[src/rtl/wb_port_arbiter.sv]
// Register-file write-port arbiter: load returns normally win, buffered ALU
// results drain in order and are forced through after STARVE_MAX load grants.
module wb_port_arbiter #(
  parameter int DATA_W     = 32,
  parameter int ADDR_W     = 5,
  parameter int FIFO_DEPTH = 2,
  parameter int STARVE_MAX = 3
) (
  input  logic              clk,
  input  logic              rst_n,
  input  logic              alu_valid,
  output logic              alu_ready,
  input  logic [ADDR_W-1:0] alu_waddr,
  input  logic [DATA_W-1:0] alu_wdata,
  input  logic              mem_valid,
  output logic              mem_ready,
  input  logic [ADDR_W-1:0] mem_waddr,
  input  logic [DATA_W-1:0] mem_wdata,
  output logic              rf_we,
  output logic [ADDR_W-1:0] rf_waddr,
  output logic [DATA_W-1:0] rf_wdata,
  output logic              wb_sel,
  output logic              busy,
  output logic              dbg_state
);

  // Handshakes: a transfer happens in a cycle where valid && ready are both
  // high at the rising edge; ready never depends on valid in the same cycle.

  typedef enum logic {
    PRI_MEM = 1'b0,
    PRI_ALU = 1'b1
  } state_e;

  localparam int PW = $clog2(FIFO_DEPTH);
  localparam int CW = $clog2(STARVE_MAX + 1);
  localparam int EW = ADDR_W + DATA_W;

  logic [EW-1:0]     fifo_mem_q [FIFO_DEPTH];
  logic [PW-1:0]     rd_ptr_q, rd_ptr_d;
  logic [PW-1:0]     wr_ptr_q, wr_ptr_d;
  logic [PW:0]       count_q, count_d;
  logic              fifo_empty, fifo_full;
  logic              push, pop;
  logic [EW-1:0]     head;

  state_e            state_q, state_d;
  logic [CW-1:0]     starve_q, starve_d;
  logic              grant_mem, grant_alu;

  logic              rf_we_q, rf_we_d;
  logic [ADDR_W-1:0] rf_waddr_q, rf_waddr_d;
  logic [DATA_W-1:0] rf_wdata_q, rf_wdata_d;
  logic              wb_sel_q, wb_sel_d;

  assign fifo_empty = (count_q == '0);
  assign fifo_full  = (count_q == (PW+1)'(FIFO_DEPTH));
  assign head       = fifo_mem_q[rd_ptr_q];

  // Arbitration uses the registered FIFO state, so a push into an empty FIFO
  // cannot be granted in its own cycle.
  always_comb begin
    state_d   = state_q;
    starve_d  = starve_q;
    grant_mem = 1'b0;
    grant_alu = 1'b0;
    mem_ready = 1'b1;
    case (state_q)
      PRI_MEM: begin
        if (mem_valid) begin
          grant_mem = 1'b1;
          if (!fifo_empty) begin
            starve_d = starve_q + 1'b1;
            if (starve_d == CW'(STARVE_MAX)) state_d = PRI_ALU;
          end
        end else if (!fifo_empty) begin
          grant_alu = 1'b1;
          starve_d  = '0;
        end
      end
      PRI_ALU: begin
        mem_ready = 1'b0;
        grant_alu = !fifo_empty;
        starve_d  = '0;
        state_d   = PRI_MEM;
      end
      default: state_d = PRI_MEM;
    endcase
  end

  assign alu_ready = !fifo_full;
  assign push      = alu_valid && !fifo_full;
  assign pop       = grant_alu;

  always_comb begin
    rd_ptr_d = rd_ptr_q;
    wr_ptr_d = wr_ptr_q;
    count_d  = count_q;
    if (push) wr_ptr_d = wr_ptr_q + 1'b1;
    if (pop)  rd_ptr_d = rd_ptr_q + 1'b1;
    case ({push, pop})
      2'b10:   count_d = count_q + 1'b1;
      2'b01:   count_d = count_q - 1'b1;
      default: count_d = count_q;
    endcase
  end

  // Address 0 is a valid grant that consumes the entry but never writes.
  always_comb begin
    rf_we_d    = 1'b0;
    rf_waddr_d = rf_waddr_q;
    rf_wdata_d = rf_wdata_q;
    wb_sel_d   = wb_sel_q;
    if (grant_mem) begin
      rf_we_d    = (mem_waddr != '0);
      rf_waddr_d = mem_waddr;
      rf_wdata_d = mem_wdata;
      wb_sel_d   = 1'b1;
    end else if (grant_alu) begin
      rf_we_d    = (head[EW-1:DATA_W] != '0);
      rf_waddr_d = head[EW-1:DATA_W];
      rf_wdata_d = head[DATA_W-1:0];
      wb_sel_d   = 1'b0;
    end
  end

  always_ff @(posedge clk or negedge rst_n) begin
    if (!rst_n) begin
      state_q    <= PRI_MEM;
      starve_q   <= '0;
      rd_ptr_q   <= '0;
      wr_ptr_q   <= '0;
      count_q    <= '0;
      rf_we_q    <= 1'b0;
      rf_waddr_q <= '0;
      rf_wdata_q <= '0;
      wb_sel_q   <= 1'b0;
    end else begin
      state_q    <= state_d;
      starve_q   <= starve_d;
      rd_ptr_q   <= rd_ptr_d;
      wr_ptr_q   <= wr_ptr_d;
      count_q    <= count_d;
      rf_we_q    <= rf_we_d;
      rf_waddr_q <= rf_waddr_d;
      rf_wdata_q <= rf_wdata_d;
      wb_sel_q   <= wb_sel_d;
    end
  end

  // Storage needs no reset: entries are only read when the count says valid.
  always_ff @(posedge clk) begin
    if (push) fifo_mem_q[wr_ptr_q] <= {alu_waddr, alu_wdata};
  end

  assign rf_we     = rf_we_q;
  assign rf_waddr  = rf_waddr_q;
  assign rf_wdata  = rf_wdata_q;
  assign wb_sel    = wb_sel_q;
  assign busy      = !fifo_empty || rf_we_q;
  assign dbg_state = (state_q == PRI_ALU);

endmodule

[config.mk]
export PLATFORM = ihp-sg13g2
export DESIGN_NAME = wb_port_arbiter
export DESIGN_NICKNAME = d
export VERILOG_FILES = /design/src/rtl/wb_port_arbiter.sv
export SDC_FILE = /design/constraint.sdc
export NUM_CORES = 1
export LEC_CHECK = 0
export BUFFER_PORTS_ARGS = -buffer_cell sg13g2_buf_2
export CELL_PAD_IN_SITES_DETAIL_PLACEMENT = 0
export CELL_PAD_IN_SITES_GLOBAL_PLACEMENT = 1
export CORE_ASPECT_RATIO = 0.6
export CORE_MARGIN = 22
export CORE_UTILIZATION = 30
export CTS_BUF_LIST = sg13g2_buf_8 sg13g2_buf_16
export DETAILED_ROUTE_END_ITERATION = 7
export PLACE_DENSITY = 0.64
export SYNTH_ARGS = -nofsm -noshare
export SYNTH_HDL_FRONTEND = slang
export SYNTH_SLANG_ARGS = --single-unit
[constraint.sdc]
create_clock -name clk -period 0.9 [get_ports clk]
set_input_delay 0.045 -clock clk [delete_from_list [all_inputs] [get_ports clk]]
set_output_delay 0.045 -clock clk [all_outputs]
set_load 0.05 [all_outputs]
[ihp-sg13g2_excerpts/config.mk]
# From ihp-sg13g2/config.mk (excerpt)
# A value set with ?= is a default, which the design's own settings replace.
export DONT_USE_CELLS += \
sg13g2_lgcp_1 \
sg13g2_sighold \
sg13g2_slgcp_1 \
sg13g2_dfrbp_2
export CORE_MARGIN ?= 17.5
export PLACE_DENSITY ?= 0.65
export MIN_ROUTING_LAYER    ?= Metal2
export MAX_ROUTING_LAYER    ?= Metal5
[ihp-sg13g2_excerpts/tech.lef]
# From ihp-sg13g2/lef/sg13g2_tech.lef (excerpt)
LAYER Metal2
  TYPE ROUTING ;
  DIRECTION VERTICAL ;
  PITCH 0.48 ;
  WIDTH 0.20 ;
END Metal2
LAYER Metal3
  TYPE ROUTING ;
  DIRECTION HORIZONTAL ;
  PITCH 0.42 ;
  WIDTH 0.20 ;
END Metal3
LAYER Metal4
  TYPE ROUTING ;
  DIRECTION VERTICAL ;
  PITCH 0.48 ;
  WIDTH 0.20 ;
END Metal4
LAYER Metal5
  TYPE ROUTING ;
  DIRECTION HORIZONTAL ;
  PITCH 0.42 ;
  WIDTH 0.20 ;
END Metal5
# From ihp-sg13g2/lef/sg13g2_stdcell.lef (excerpt)
SITE CoreSite
  CLASS CORE ;
  SIZE 0.48 BY 3.78 ;
END CoreSite
[ihp-sg13g2_excerpts/setRC.tcl]
# From ihp-sg13g2/setRC.tcl (excerpt)
# Resistance in kohm and capacitance in pF, per um of wire. Final timing uses extracted values instead.
set_layer_rc -layer Metal2 -resistance 2.53519E-03 -capacitance 1.69121E-04
set_layer_rc -layer Metal3 -resistance 1.54329E-03 -capacitance 1.82832E-04
set_layer_rc -layer Metal4 -resistance 6.31424E-04 -capacitance 1.66454E-04
set_layer_rc -layer Metal5 -resistance 6.84051E-04 -capacitance 8.57431E-05
set_wire_rc -signal -resistance 2.07259E-03 -capacitance 1.73072E-04
set_wire_rc -clock -resistance 2.48603E-03 -capacitance 1.44812E-04
[ihp-sg13g2_excerpts/cells.lib]
/* Parts of the Liberty data used for synthesis and timing (excerpt, values as in the source). It
   holds, for a selection of cell families, the type with the most instances after synthesis (run
   1). It also covers part of the worst setup path after layout (run 1). Delay tables are given for
   some arcs of that path. Everything else is left out. */
/* ihp-sg13g2/lib/sg13g2_stdcell_typ_1p20V_25C.lib */
library (sg13g2_stdcell_typ_1p20V_25C) {
  delay_model : table_lookup;
  capacitive_load_unit (1,pf);
  leakage_power_unit : "1pW";
  time_unit : "1ns";
  voltage_unit : "1V";
  nom_temperature : 25;
  nom_voltage : 1.2;
  operating_conditions (sg13g2_stdcell_typ_1p20V_25C) {
    process : 1;
    temperature : 25;
    voltage : 1.2;
  }
  lu_table_template (TIMING_DELAY_7x7ds1) {
    variable_1 : input_net_transition;
    variable_2 : total_output_net_capacitance;
  }
  cell (sg13g2_a21oi_1) {
    area : 9.072;
    cell_leakage_power : 114.477;
    pin (Y) {
      direction : "output";
      function : "!((A1*A2)+B1)";
    }
    pin (A1) {
      direction : "input";
      capacitance : 0.00301392;
      rise_capacitance : 0.00298592;
      fall_capacitance : 0.00304192;
    }
    pin (A2) {
      direction : "input";
      capacitance : 0.00304949;
      rise_capacitance : 0.00309582;
      fall_capacitance : 0.00300316;
    }
    pin (B1) {
      direction : "input";
      capacitance : 0.00287829;
      rise_capacitance : 0.0029488;
      fall_capacitance : 0.00280779;
    }
  }
  cell (sg13g2_buf_8) {
    area : 23.5872;
    pin (X) {
      direction : "output";
      function : "A";
      timing () {
        related_pin : "A";
        timing_sense : positive_unate;
        timing_type : combinational;
        cell_fall (TIMING_DELAY_7x7ds1) {
          index_1 ("0.0186, 0.0966, 0.174, 0.3294, 0.6408, 1.263, 2.5074");
          index_2 ("0.001, 0.1872, 0.312, 0.5184, 0.864, 1.44, 2.4");
          values ( \
            "0.0630408, 0.128584, 0.164302, 0.222447, 0.319423, 0.480942, 0.749679", \
            "0.100198, 0.166951, 0.202729, 0.260967, 0.357986, 0.519298, 0.787991", \
            "0.124937, 0.193854, 0.229647, 0.287936, 0.384826, 0.546217, 0.814808", \
            "0.160674, 0.234479, 0.270332, 0.328381, 0.425315, 0.58644, 0.855168", \
            "0.209615, 0.292884, 0.329405, 0.386781, 0.483137, 0.643491, 0.912004", \
            "0.270826, 0.368124, 0.405768, 0.465241, 0.5607, 0.720198, 0.98756", \
            "0.347584, 0.465706, 0.509064, 0.569767, 0.666411, 0.82741, 1.09411" \
          );
        }
      }
    }
    pin (A) {
      direction : "input";
      capacitance : 0.00856578;
      rise_capacitance : 0.00870885;
      fall_capacitance : 0.00842272;
    }
  }
  cell (sg13g2_dfrbpq_1) {
    area : 48.9888;
    cell_leakage_power : 510.516;
    pin (Q) {
      direction : "output";
      function : "IQ";
    }
    pin (CLK) {
      direction : "input";
      capacitance : 0.00276968;
      rise_capacitance : 0.00296935;
      fall_capacitance : 0.00253673;
    }
    pin (D) {
      direction : "input";
      capacitance : 0.00141962;
      rise_capacitance : 0.00140953;
      fall_capacitance : 0.00142972;
    }
    pin (RESET_B) {
      direction : "input";
      capacitance : 0.00508666;
      rise_capacitance : 0.00509659;
      fall_capacitance : 0.00507838;
    }
    ff (IQ,IQN) {
      clear : "RESET_B'";
      clocked_on : "CLK";
      next_state : "D";
    }
  }
  cell (sg13g2_dfrbpq_2) {
    area : 50.8032;
    pin (Q) {
      direction : "output";
      function : "IQ";
      timing () {
        related_pin : "CLK";
        timing_sense : non_unate;
        timing_type : rising_edge;
        cell_fall (TIMING_DELAY_7x7ds1) {
          index_1 ("0.0186, 0.0966, 0.174, 0.3294, 0.6408, 1.263, 2.5074");
          index_2 ("0.001, 0.0468, 0.078, 0.1296, 0.216, 0.36, 0.6");
          values ( \
            "0.166796, 0.229169, 0.264228, 0.321604, 0.417295, 0.576601, 0.841756", \
            "0.204373, 0.266674, 0.301771, 0.359087, 0.454836, 0.614001, 0.879566", \
            "0.229688, 0.291984, 0.327085, 0.384473, 0.480137, 0.639458, 0.904642", \
            "0.266348, 0.328652, 0.363775, 0.42114, 0.516847, 0.676008, 0.941281", \
            "0.317347, 0.379652, 0.414753, 0.472102, 0.567793, 0.727, 0.992259", \
            "0.386113, 0.448498, 0.483598, 0.540978, 0.636648, 0.795895, 1.06114", \
            "0.47277, 0.535037, 0.570129, 0.627507, 0.723248, 0.882508, 1.14765" \
          );
        }
      }
    }
    pin (CLK) {
      direction : "input";
      capacitance : 0.00277906;
      rise_capacitance : 0.00297907;
      fall_capacitance : 0.00254571;
    }
    pin (D) {
      direction : "input";
      capacitance : 0.00142328;
      rise_capacitance : 0.00141333;
      fall_capacitance : 0.00143324;
    }
    pin (RESET_B) {
      direction : "input";
      capacitance : 0.00513072;
      rise_capacitance : 0.00514108;
      fall_capacitance : 0.00512209;
    }
    ff (IQ,IQN) {
      clear : "RESET_B'";
      clocked_on : "CLK";
      next_state : "D";
    }
  }
  cell (sg13g2_mux2_1) {
    area : 18.144;
    cell_leakage_power : 246.339;
    pin (X) {
      direction : "output";
      function : "(!S*A0)+(S*A1)";
    }
    pin (A0) {
      direction : "input";
      capacitance : 0.00278055;
      rise_capacitance : 0.00282301;
      fall_capacitance : 0.00273808;
    }
    pin (A1) {
      direction : "input";
      capacitance : 0.00288461;
      rise_capacitance : 0.0029269;
      fall_capacitance : 0.00284232;
    }
    pin (S) {
      direction : "input";
      capacitance : 0.00505031;
      rise_capacitance : 0.00509659;
      fall_capacitance : 0.00500403;
    }
  }
  cell (sg13g2_nand2b_1) {
    area : 9.072;
    pin (Y) {
      direction : "output";
      function : "!(!A_N*B)";
      timing () {
        related_pin : "B";
        timing_sense : negative_unate;
        timing_type : combinational;
        cell_fall (TIMING_DELAY_7x7ds1) {
          index_1 ("0.0186, 0.0966, 0.174, 0.3294, 0.6408, 1.263, 2.5074");
          index_2 ("0.001, 0.0234, 0.039, 0.0648, 0.108, 0.18, 0.3");
          values ( \
            "0.0378554, 0.132506, 0.196462, 0.302053, 0.478916, 0.773413, 1.26427", \
            "0.0611691, 0.167966, 0.232847, 0.338875, 0.515902, 0.81089, 1.30158", \
            "0.0754259, 0.198831, 0.266945, 0.37446, 0.551809, 0.846785, 1.33795", \
            "0.0940075, 0.24977, 0.326231, 0.441276, 0.622631, 0.918241, 1.40941", \
            "0.118875, 0.329258, 0.423382, 0.556032, 0.754215, 1.0608, 1.55492", \
            "0.15409, 0.447406, 0.570418, 0.737968, 0.97323, 1.31611, 1.83709", \
            "0.205912, 0.609021, 0.783527, 1.00924, 1.31097, 1.72908, 2.32408" \
          );
        }
      }
    }
    pin (A_N) {
      direction : "input";
      capacitance : 0.00224218;
      rise_capacitance : 0.0022721;
      fall_capacitance : 0.00221226;
    }
    pin (B) {
      direction : "input";
      capacitance : 0.00302537;
      rise_capacitance : 0.00314371;
      fall_capacitance : 0.00290704;
    }
  }
}
## Word-level counts from Yosys, hierarchy flattened

Memories as Yosys holds them, arrays and structs flattened.
Index checks and enable logic that the tools add are counted.

| storage, ports and cells | value |
|---|---|
| word-level logic and storage cells | 55 |
| input port bits | 78 |
| memories | 1 |
| RAM bits | 74 |
| bits in registers | 46 |
| output and inout port bits | 43 |

| cells by class | value |
|---|---|
| bitwise logic cells | 1 |
| add/subtract/negate cells | 5 |
| mux-type cells | 25 |
| equality and inequality tests | 5 |
| reduce and logical (&&, ||, !) cells | 9 |

Memory list:

| name | words | bits a word | read ports | clocked after memory_dff | wr ports | RTL line | source |
|---|---|---|---|---|---|---|---|
| fifo_mem_q | 2 | 37 | 1 | 0 | 1 | 39 | `logic [EW-1:0] fifo_mem_q [FIFO_DEPTH];` |

Operators by type and width:

| cell | count |
|---|---|
| 32-bit two-way mux | 2 |
| 1-bit two-way mux | 14 |
| 5-bit two-way mux | 2 |
| 5-bit nonzero test | 2 |
| 2-bit case mux with 2 select lines | 2 |
| 2-bit == test (second input constant) | 3 |
| 2-bit two-way mux | 3 |
| 2-bit by 1-bit adder with 2-bit output (second input constant) | 2 |
| 1-bit case mux with 2 select lines | 2 |
| 2-bit nonzero test | 2 |
| 1-bit adder (second input constant) | 2 |
| 2-bit by 1-bit == test with 1-bit output (second input constant) | 1 |
| 1-bit zero test | 2 |
| 2-bit zero test | 1 |
| 2-bit != test (second input constant) | 1 |
| 2-bit by 1-bit subtractor with 2-bit output (second input constant) | 1 |
| 1-bit logical AND | 1 |
| 1-bit logical OR | 1 |
| 1-bit NOT | 1 |

## Longest topological paths before layout

Gate-level depths: netlist (run 1).

| logic depth | value |
|---|---|
| word-level depth | 6 |
| mapped depth | 7 |
| mapped depth without buffers | 5 |

## Worst setup path after synthesis (run 1)

No wires, ideal clock.

| timing | value |
|---|---|
| path type | register to register |
| start point | register state_q (netlist: dbg_state) |
| end point | register rf_wdata_q[10] (netlist: rf_wdata[10]) |
| stages on the path, launching flop included | 6 |
| arrival | 1079 ps |
| buffers on the path | 1 |
| path slack | -297 ps |
| required time | 782 ps |
| setup time | 118 ps |
| cells stage by stage | dfrbpq_1 inv_1 nand2_2 nand2_2 buf_8 mux2_1 |

| between the ends | value |
|---|---|
| longest elaborated chain between the ends | 3 |

RTL lines:

| item | RTL line | source |
|---|---|---|
| from (decl) | 47 | `state_e state_q, state_d;` |
| from (signal assigned) | 139 | `state_q <= state_d;` |
| 1-bit NOT | -- |  |
| 1-bit case mux with 2 select lines | 68 | `case (state_q)` |
| 2-bit nonzero test (no source line) | -- |  |
| to (signal assigned) | 146 | `rf_wdata_q <= rf_wdata_d;` |
| to (decl) | 53 | `logic [DATA_W-1:0] rf_wdata_q, rf_wdata_d;` |

Parallel ways exist; a longest one is shown, timed or not.
A chain may end at the register's enable or synchronous reset.

## Worst setup path after layout (run 1)

| timing | value |
|---|---|
| start point | register count_q[0] |
| end point | output busy |

| between the ends | value |
|---|---|
| longest elaborated chain between the ends | 3 |

RTL lines:

| item | RTL line | source |
|---|---|---|
| from (decl) | 42 | `logic [PW:0] count_q, count_d;` |
| from (signal assigned) | 143 | `count_q <= count_d;` |
| 2-bit zero test | 56 | `assign fifo_empty = (count_q == '0);` |
| 1-bit zero test | 160 | `assign busy = !fifo_empty \|\| rf_we_q;` |
| 1-bit logical OR | 160 |  |
| to (decl) | 23 | `output logic busy,` |

Every way passes these cells.

## Use of the excerpt's cells after synthesis (run 1)

Instances and area:

| cell | count | total area (sq um) |
|---|---|---|
| dfrbpq_1 | 120 | 5878.7 |
| mux2_1 | 99 | 1796.3 |
| a21oi_1 | 46 | 417.3 |
| buf_8 | 10 | 235.9 |
| nand2b_1 | 9 | 81.6 |
| other types (21) | 176 | 1856.1 |
| total | 460 | 10265.8 |

## Slew, load and delay along the final worst setup path (run 1)

Extracted parasitics: loads include the wires, and delays are computed at the effective capacitance, not at the whole load.

| launch | value |
|---|---|
| path type | register to output |
| launch clock arrival | 0.3655 ns |

Arcs:

| cell | timing arc | edge in and out | wire delay to the input (ns) | input slew (ns) | fanout | load capacitance (pF) | cell delay (ns) |
|---|---|---|---|---|---|---|---|
| dfrbpq_2 | CLK->Q | rise->fall | 0.0000 | 0.0250 | 2 | 0.0135 | 0.1868 |
| buf_8 | A->X | fall->fall | 0.0002 | 0.0338 | 2 | 0.0094 | 0.0733 |
| nor2_2 | A->Y | fall->rise | 0.0000 | 0.0197 | 2 | 0.0145 | 0.0800 |
| buf_8 | A->X | rise->rise | 0.0002 | 0.0749 | 2 | 0.0276 | 0.0935 |
| buf_16 | A->X | rise->rise | 0.0008 | 0.0290 | 2 | 0.0074 | 0.0622 |
| nand2b_1 | B->Y | rise->fall | 0.0001 | 0.0165 | 1 | 0.0095 | 0.0730 |
| buf_8 | A->X | fall->fall | 0.0001 | 0.0668 | 1 | 0.0542 | 0.1043 |

| end of the path | value |
|---|---|
| arrival | 1.0412 ns |
| required time | 0.8550 ns |
| path slack | -0.1862 ns |

==> results of run 1 <==
-- routing by layer --
metal | wire length (µm) | global-route usage [%] | part of all wire [%]
Metal5 | 0 | 0 | 0
Metal2 | 12150 | 13.57 | 54
Metal3 | 10020 | 9.659 | 45
Metal4 | 150 | 0 | 0.67
-- timing repair --
item | in CTS | in global routing
pin swaps | 3 | 4
setup buffers | 21 | 10
setup endpoints to repair | 105 | 122
gates resized for setup | 45 | 18
endpoints found under the hold margin | 118 | 0
hold buffers | 77 | 0
-- registers in the layout, summed over array words and instances, names as in the netlist --
name,flops
fifo_mem_q,74
rf_wdata,32
rf_waddr,5
count_q,2
starve_q,2
dbg_state,1
rd_ptr_q,1
rf_we,1
wb_sel,1
wr_ptr_q,1
-- cells by family (layout without fill, tap and decap cells) --
group,Yosys count,after routing,synth area share [%]
AO/OA/AOI/OAI,89,89,7.918
multiplexers,106,106,18.86
other,1,74,0.07070
AND/OR/NAND/NOR,107,107,8.766
XOR/XNOR,3,3,0.4242
flip-flops,120,120,57.26
buffers and inverters,34,356,6.699
-- synthesized netlist by cell type, types with 2 or more instances --
cell type	n	area share, %
nor2_1	7	0.49
nor2b_1	35	3.1
xnor2_1	3	0.42
inv_1	2	0.11
buf_4	4	0.57
dfrbpq_1	120	57
nand2_2	3	0.32
mux2_1	99	17
o21ai_1	41	3.6
buf_16	6	2.7
nor3_1	3	0.27
buf_8	10	2.3
mux2_2	7	1.4
nand2b_1	9	0.80
nor2_2	2	0.21
nand3_1	2	0.18
buf_2	11	0.97
a21oi_1	46	4.1
nand2_1	43	3.0
-- per-stage QoR --
stage / cell area, µm² / worst slack, ps / hold slack [ps] / TNS [ps] / util, %
after global routing: 15900 / -261.0 / 205.4 / -14830 / 47.65
after detailed placement: 12290 / -96.55 / 228.7 / -3977 / 36.84
after floorplan: 10800 / -34.01 / 140.6 / -2458 / -
final: 15900 / -186.2 / 231.9 / -8094 / 47.65
after global placement: 12290 / -70.88 / 220.2 / -2612 / 36.84
after CTS: 15690 / -195.9 / 204.5 / -8318 / 47.04
-- cell type report --
type / count / share of cell area (%)
Inverter: 3 / 0.1712
Multi-Input combinational cell: 305 / 23.40
Sequential cell: 120 / 37.02
Clock inverter: 9 / 0.3081
Clock buffer: 49 / 9.461
Timing Repair Buffer: 295 / 26.26
Tie cell: 74 / 3.378
-- worst reg2reg max path: cells and delay by family, from the launching register on --
kind                   cells  stage delay [ps]
flip-flops                 1              190
AO/OA/AOI/OAI              3              190
buffers and inverters      5              420
AND/OR/NAND/NOR            1               80
-- path summary, 6_finish.rpt --
check	startpoint	endpoint	slack, ps	depth (start not counted)
max in group asynchronous	rst_n	rf_wdata[27]	250	3
min in group asynchronous	rst_n	rf_wdata[23]	310	2
worst min-delay path	mem_waddr[2]	rf_waddr[2]	230	4
worst max register to register	count_q[0]	rf_waddr[1]	-110	9
worst min register to register	wb_sel	wb_sel	310	1
worst max-delay path	count_q[0]	busy	-190	6
-- report_power, final --
| part | switching, W | internal (W) |
|---|---|---|
| Clock | 0.00211 | 0.00529 |
| Combinational | 0.00411 | 0.00515 |
| Sequential | 0.000950 | 0.0108 |
| Total | 0.00717 | 0.0213 |
==> impl_metrics.yaml, run 1 <==
cells_and_area:
  fillers: 1876
  instances_no_fill: 855
  final_cell_mix: "133 x buf_2, 116 x dfrbpq_1, 99 x mux2_1"
  multi_input_area_um2: 3720
  drive_above_1_share_pct: 30.18
  layout.nets: 926
  regArea_um2: 5886
  syn_to_final_growth_pct: 54.86
  layout_commonest_cell: "buf_2"
  antenna_cells: 0
status:
  violations: "fanout limit, setup timing"
  status: "finished, violations left"
timing:
  hold_viol: 0
  worst_pin_slew_ps: 265.1
  skew_ps: 7.789
  rsz0062_at_grt: "true"
  drv_slew: 0
  post-route-min-period_ps: 1086
  finalSetupViolCount: 118
  fmax_mhz: 920.6
  fin_ws_ps: -186.2
  period_share_pct: 120.7
  slew-limit-headroom_pct: 89.43
  drv_fanout: 1
floorplan:
  fp.dieH_um: 187.3
  die_x_um: 282.8
  tap_cells: 0
  start_util_pct: 30.77
  boundaryPins: 121
  core.rowCount: 37
  die_area_um2: 52970
  coreArea_um2: 33370
power:
  power_w: 0.02844
  p_leak_nw: 1253
  p_per_area_nw_per_um2: 1789
  peakVddDrop_uv: 17920
drt:
  routed_via_density: 5.049
  first_pass_iters: 4
  drc: 0
  drt-initial-drc-count: 132
  via_count: 4317
  wl_per_cell_um: 26.11
  postRouteAntennaNets: 0
  drt_wl_total_mm: 22.33
yosys:
  synth_ff_type: "dfrbpq_1"
  synth_cell_types: 26
  ys_warn_count: 1
  synth_cells: 460
  ys_ff_latch: 120
  ys_seq_area_share_pct: 57.26
  avgSynthCellArea_um2: 22.32
  syn-cell-area_um2: 10270
critical_path:
  path_delay_family: "buffers and inverters"
  crit_arrival_ps: 1040
  crit_chain: "buf_8 > nor2_2 > buf_8 > buf_16 > nand2b_1 > buf_8"
  critPathMaxFanout: 2
  slowest_stage: "dfrbpq_2"
  path_common_cell: "buf_8"
  slowest_delay_ps: 190
  required_ps: 850
  start_kind: "flop"
  cp_num_buf_inv: 4
  crit_type: "reg -> out"
  crit_path_end_kind: "primary output"
global_routing:
  overflow: 0
  grt_max_degree: 17
  gr-usage-all-layers_pct: 5.711
  grt_pass1_wl_mm: 35.01
  antenna_found_initial: 0
  grt_pass1_vias: 4997
clock_network:
  cts_tree: "built"
  clk_latency_ps: 370
  clock-sinks: 120
  cts_buffers: 49
  clkSlewWorstSetupHoldPaths_ps: 20
  clockBufferDepth: 3
  cts-htree-levels: 5
  cts_root_buffer: "buf_8"
placed_design:
  dp_hpwl_mm: 16.99
  place_congestion: 0.5385
  io_buffers: 120
  dp_cells: 695
job:
  drv_cap: 0
hold_path:
  holdCritPathClass: "in -> reg"
Power figures use the tool's default switching activity.
==> run 2: changes to the inputs <==
CORE_UTILIZATION = 40   (was 30)
PLACE_DENSITY = 0.81   (was 0.64)
SLEW_MARGIN = 15   (was default)
==> run 2 against run 1 <==
Net effect:
- count of clock-buffer cells in the layout stayed put
- fmax is 1.0% lower
- critical endpoint unchanged
- first-iteration DRC count is 19% higher
- sequential power hardly changed
- the run still ends with fanout limit, setup timing unresolved
- critical path type unchanged
==> impl_metrics.yaml, run 2 (same netlist as run 1, synthesis figures left out) <==
cells_and_area:
  final_cell_mix: "139 x buf_2, 116 x dfrbpq_1, 99 x mux2_1"
  syn_to_final_growth_pct: 54.56
  regMostFlops: "fifo_mem_q"
  drive_above_1_share_pct: 31.16
  layout_commonest_cell: "buf_2"
  fin_area_um2: 15870
  largest_reg_flops: 74
  antenna_cells: 0
  layout.nets: 916
global_routing:
  gr-usage-all-layers_pct: 7.190
  grt_pass1_wl_mm: 34.29
  grt_max_degree: 17
  grt_pass1_vias: 4850
  overflow: 0
  antenna_found_initial: 0
power:
  p_leak_nw: 747.5
  combPwrFrac_pct: 32.6
  p_int_w: 0.02126
  p_sw_w: 0.007267
  peakVddDrop_uv: 23060
  p_per_area_nw_per_um2: 1798
  pwr-share-seq_pct: 41.4
  p_sw_share_pct: 25.47
  clockPowerShare_pct: 25.9
timing:
  slew-limit-headroom_pct: 91.28
  worst_pin_slew_ps: 218.7
  drv_fanout: 1
  period_share_pct: 122.0
  fin_ws_ps: -197.6
  hold_viol: 0
  finalSetupViolCount: 111
  skew_ps: 7.234
  drv_slew: 0
  fmax_mhz: 911.0
  rsz0062_at_grt: "true"
  post-route-min-period_ps: 1098
critical_path:
  startpoint: "count_q[0]"
  path_delay_family: "buffers and inverters"
  slowest_delay_ps: 180
  crit_chain: "buf_2 > nor2_2 > buf_8 > buf_16 > nand2b_1 > buf_8"
  start_kind: "flop"
  path_common_cell: "buf_8"
  crit-reg2reg-launch: "count_q[0]"
  r2r_cells: 8
  cp.depth: 6
  cp_num_buf_inv: 4
  rrSetupSlack_ps: -110
  required_ps: 850
  r2r-end: "fifo_mem_q[0][1]"
  crit_arrival_ps: 1050
  critPathMaxFanout: 3
  crit_path_end_kind: "primary output"
  slowest_stage: "dfrbpq_2"
  crit_type: "reg -> out"
clock_network:
  clock-sinks: 120
  clockBufferDepth: 3
  cts-htree-levels: 5
  clk_latency_ps: 370
  cts_buffers: 49
  clkSlewWorstSetupHoldPaths_ps: 20
  cts_tree: "built"
  cts_root_buffer: "buf_8"
floorplan:
  start_util_pct: 41.12
  coreArea_um2: 24970
  boundaryPins: 121
  core.rowCount: 32
  fp.dieH_um: 168.1
  die_x_um: 250.8
  tap_cells: 0
  die_area_um2: 42160
job:
  drv_cap: 0
drt:
  route.metal4.wl_um: 146
  drt_wl_total_mm: 22.53
  first_pass_iters: 4
  via_count: 4373
  wl_per_cell_um: 26.70
  postRouteAntennaNets: 0
  wl_metal2_mm: 12.67
  drc: 0
  drt-initial-drc-count: 157
  routed_via_density: 5.181
  dr_wl_metal3_mm: 9.718
hold_path:
  hold_path_depth: 4
  hold_end: "rf_waddr[2]"
  holdCritPathClass: "in -> reg"
  holdCritStartpoint: "mem_waddr[2]"
placed_design:
  place_congestion: 0.5444
  io_buffers: 120
  placed_area_um2: 12170
  dp_hpwl_mm: 16.56
  pre_cts_ws_ps: -185.8
status:
  violations: "fanout limit, setup timing"
  status: "finished, violations left"
[run 2: worst register-to-register path, delay by kind of cell, from the launching register on]
kind | cells | stage delay (ps)
DFF | 1 | 180
buffers and inverters | 4 | 340
and+or+nand+nor | 3 | 200
muxes | 1 | 170
[run 2: power by group through the flow]
stage | clock network [W] | logic [W] | registers (W)
2_1_floorplan | 0 | 0.00448 | 0.0129
3_3_place_gp | 0 | 0.00755 | 0.0118
3_5_place_dp | 0 | 0.00774 | 0.0119
4_1_cts | 0.00746 | 0.00880 | 0.0118
5_1_grt | 0.00774 | 0.00993 | 0.0120
6_report | 0.00740 | 0.00931 | 0.0118
[run 2: layout make-up]
cell class                      count  area [µm²]
Clock buffer                       49        1504
Clock inverter                      8       43.55
Fill cell                        1149        9099
Inverter                            3       27.22
Multi-Input combinational cell    305        3732
Sequential cell                   120        5886
Tie cell                           74       537.1
Timing Repair Buffer              285        4137
[run 2: worst max path at each step]
stage / to / slack, ps
finish: busy / -200
global route: busy / -280
CTS: busy / -230
detailed placement: rf_waddr[4] / -190
global placement: rf_wdata[29] / -50
floorplan: fifo_mem_q[0][32] / -30
[run 2: repair_timing]
item | CTS | global route
hold buffers | 77 | 0
setup endpoints to repair | 86 | 117
resized for setup | 46 | 27
pin swaps | 6 | 4
endpoints found under the hold margin | 121 | 0
setup buffers | 13 | 2
[run 2: per-layer routing]
layer | vias up | share of wire [%] | track usage (%)
Metal1 | 2379 | - | -
Metal2 | 1946 | 56 | 18.08
Metal3 | 48 | 43 | 11.39
Metal4 | 0 | 0.65 | 0
Metal5 | - | 0 | 0
[run 2: through the flow]
stage | total power [W] | hold slack, ps | setup TNS (ps) | std cells | utilization (%)
global route | 0.02971 | 195.8 | -14750 | 844 | 63.55
global placement | 0.01931 | 215.4 | -1422 | 693 | 48.70
finish | 0.02853 | 234.4 | -8332 | 844 | 63.55
detailed placement | 0.01959 | 215.8 | -3380 | 695 | 48.76
floorplan | 0.01735 | 140.6 | -2458 | 533 | -
CTS | 0.02809 | 219.2 | -4642 | 842 | 62.02
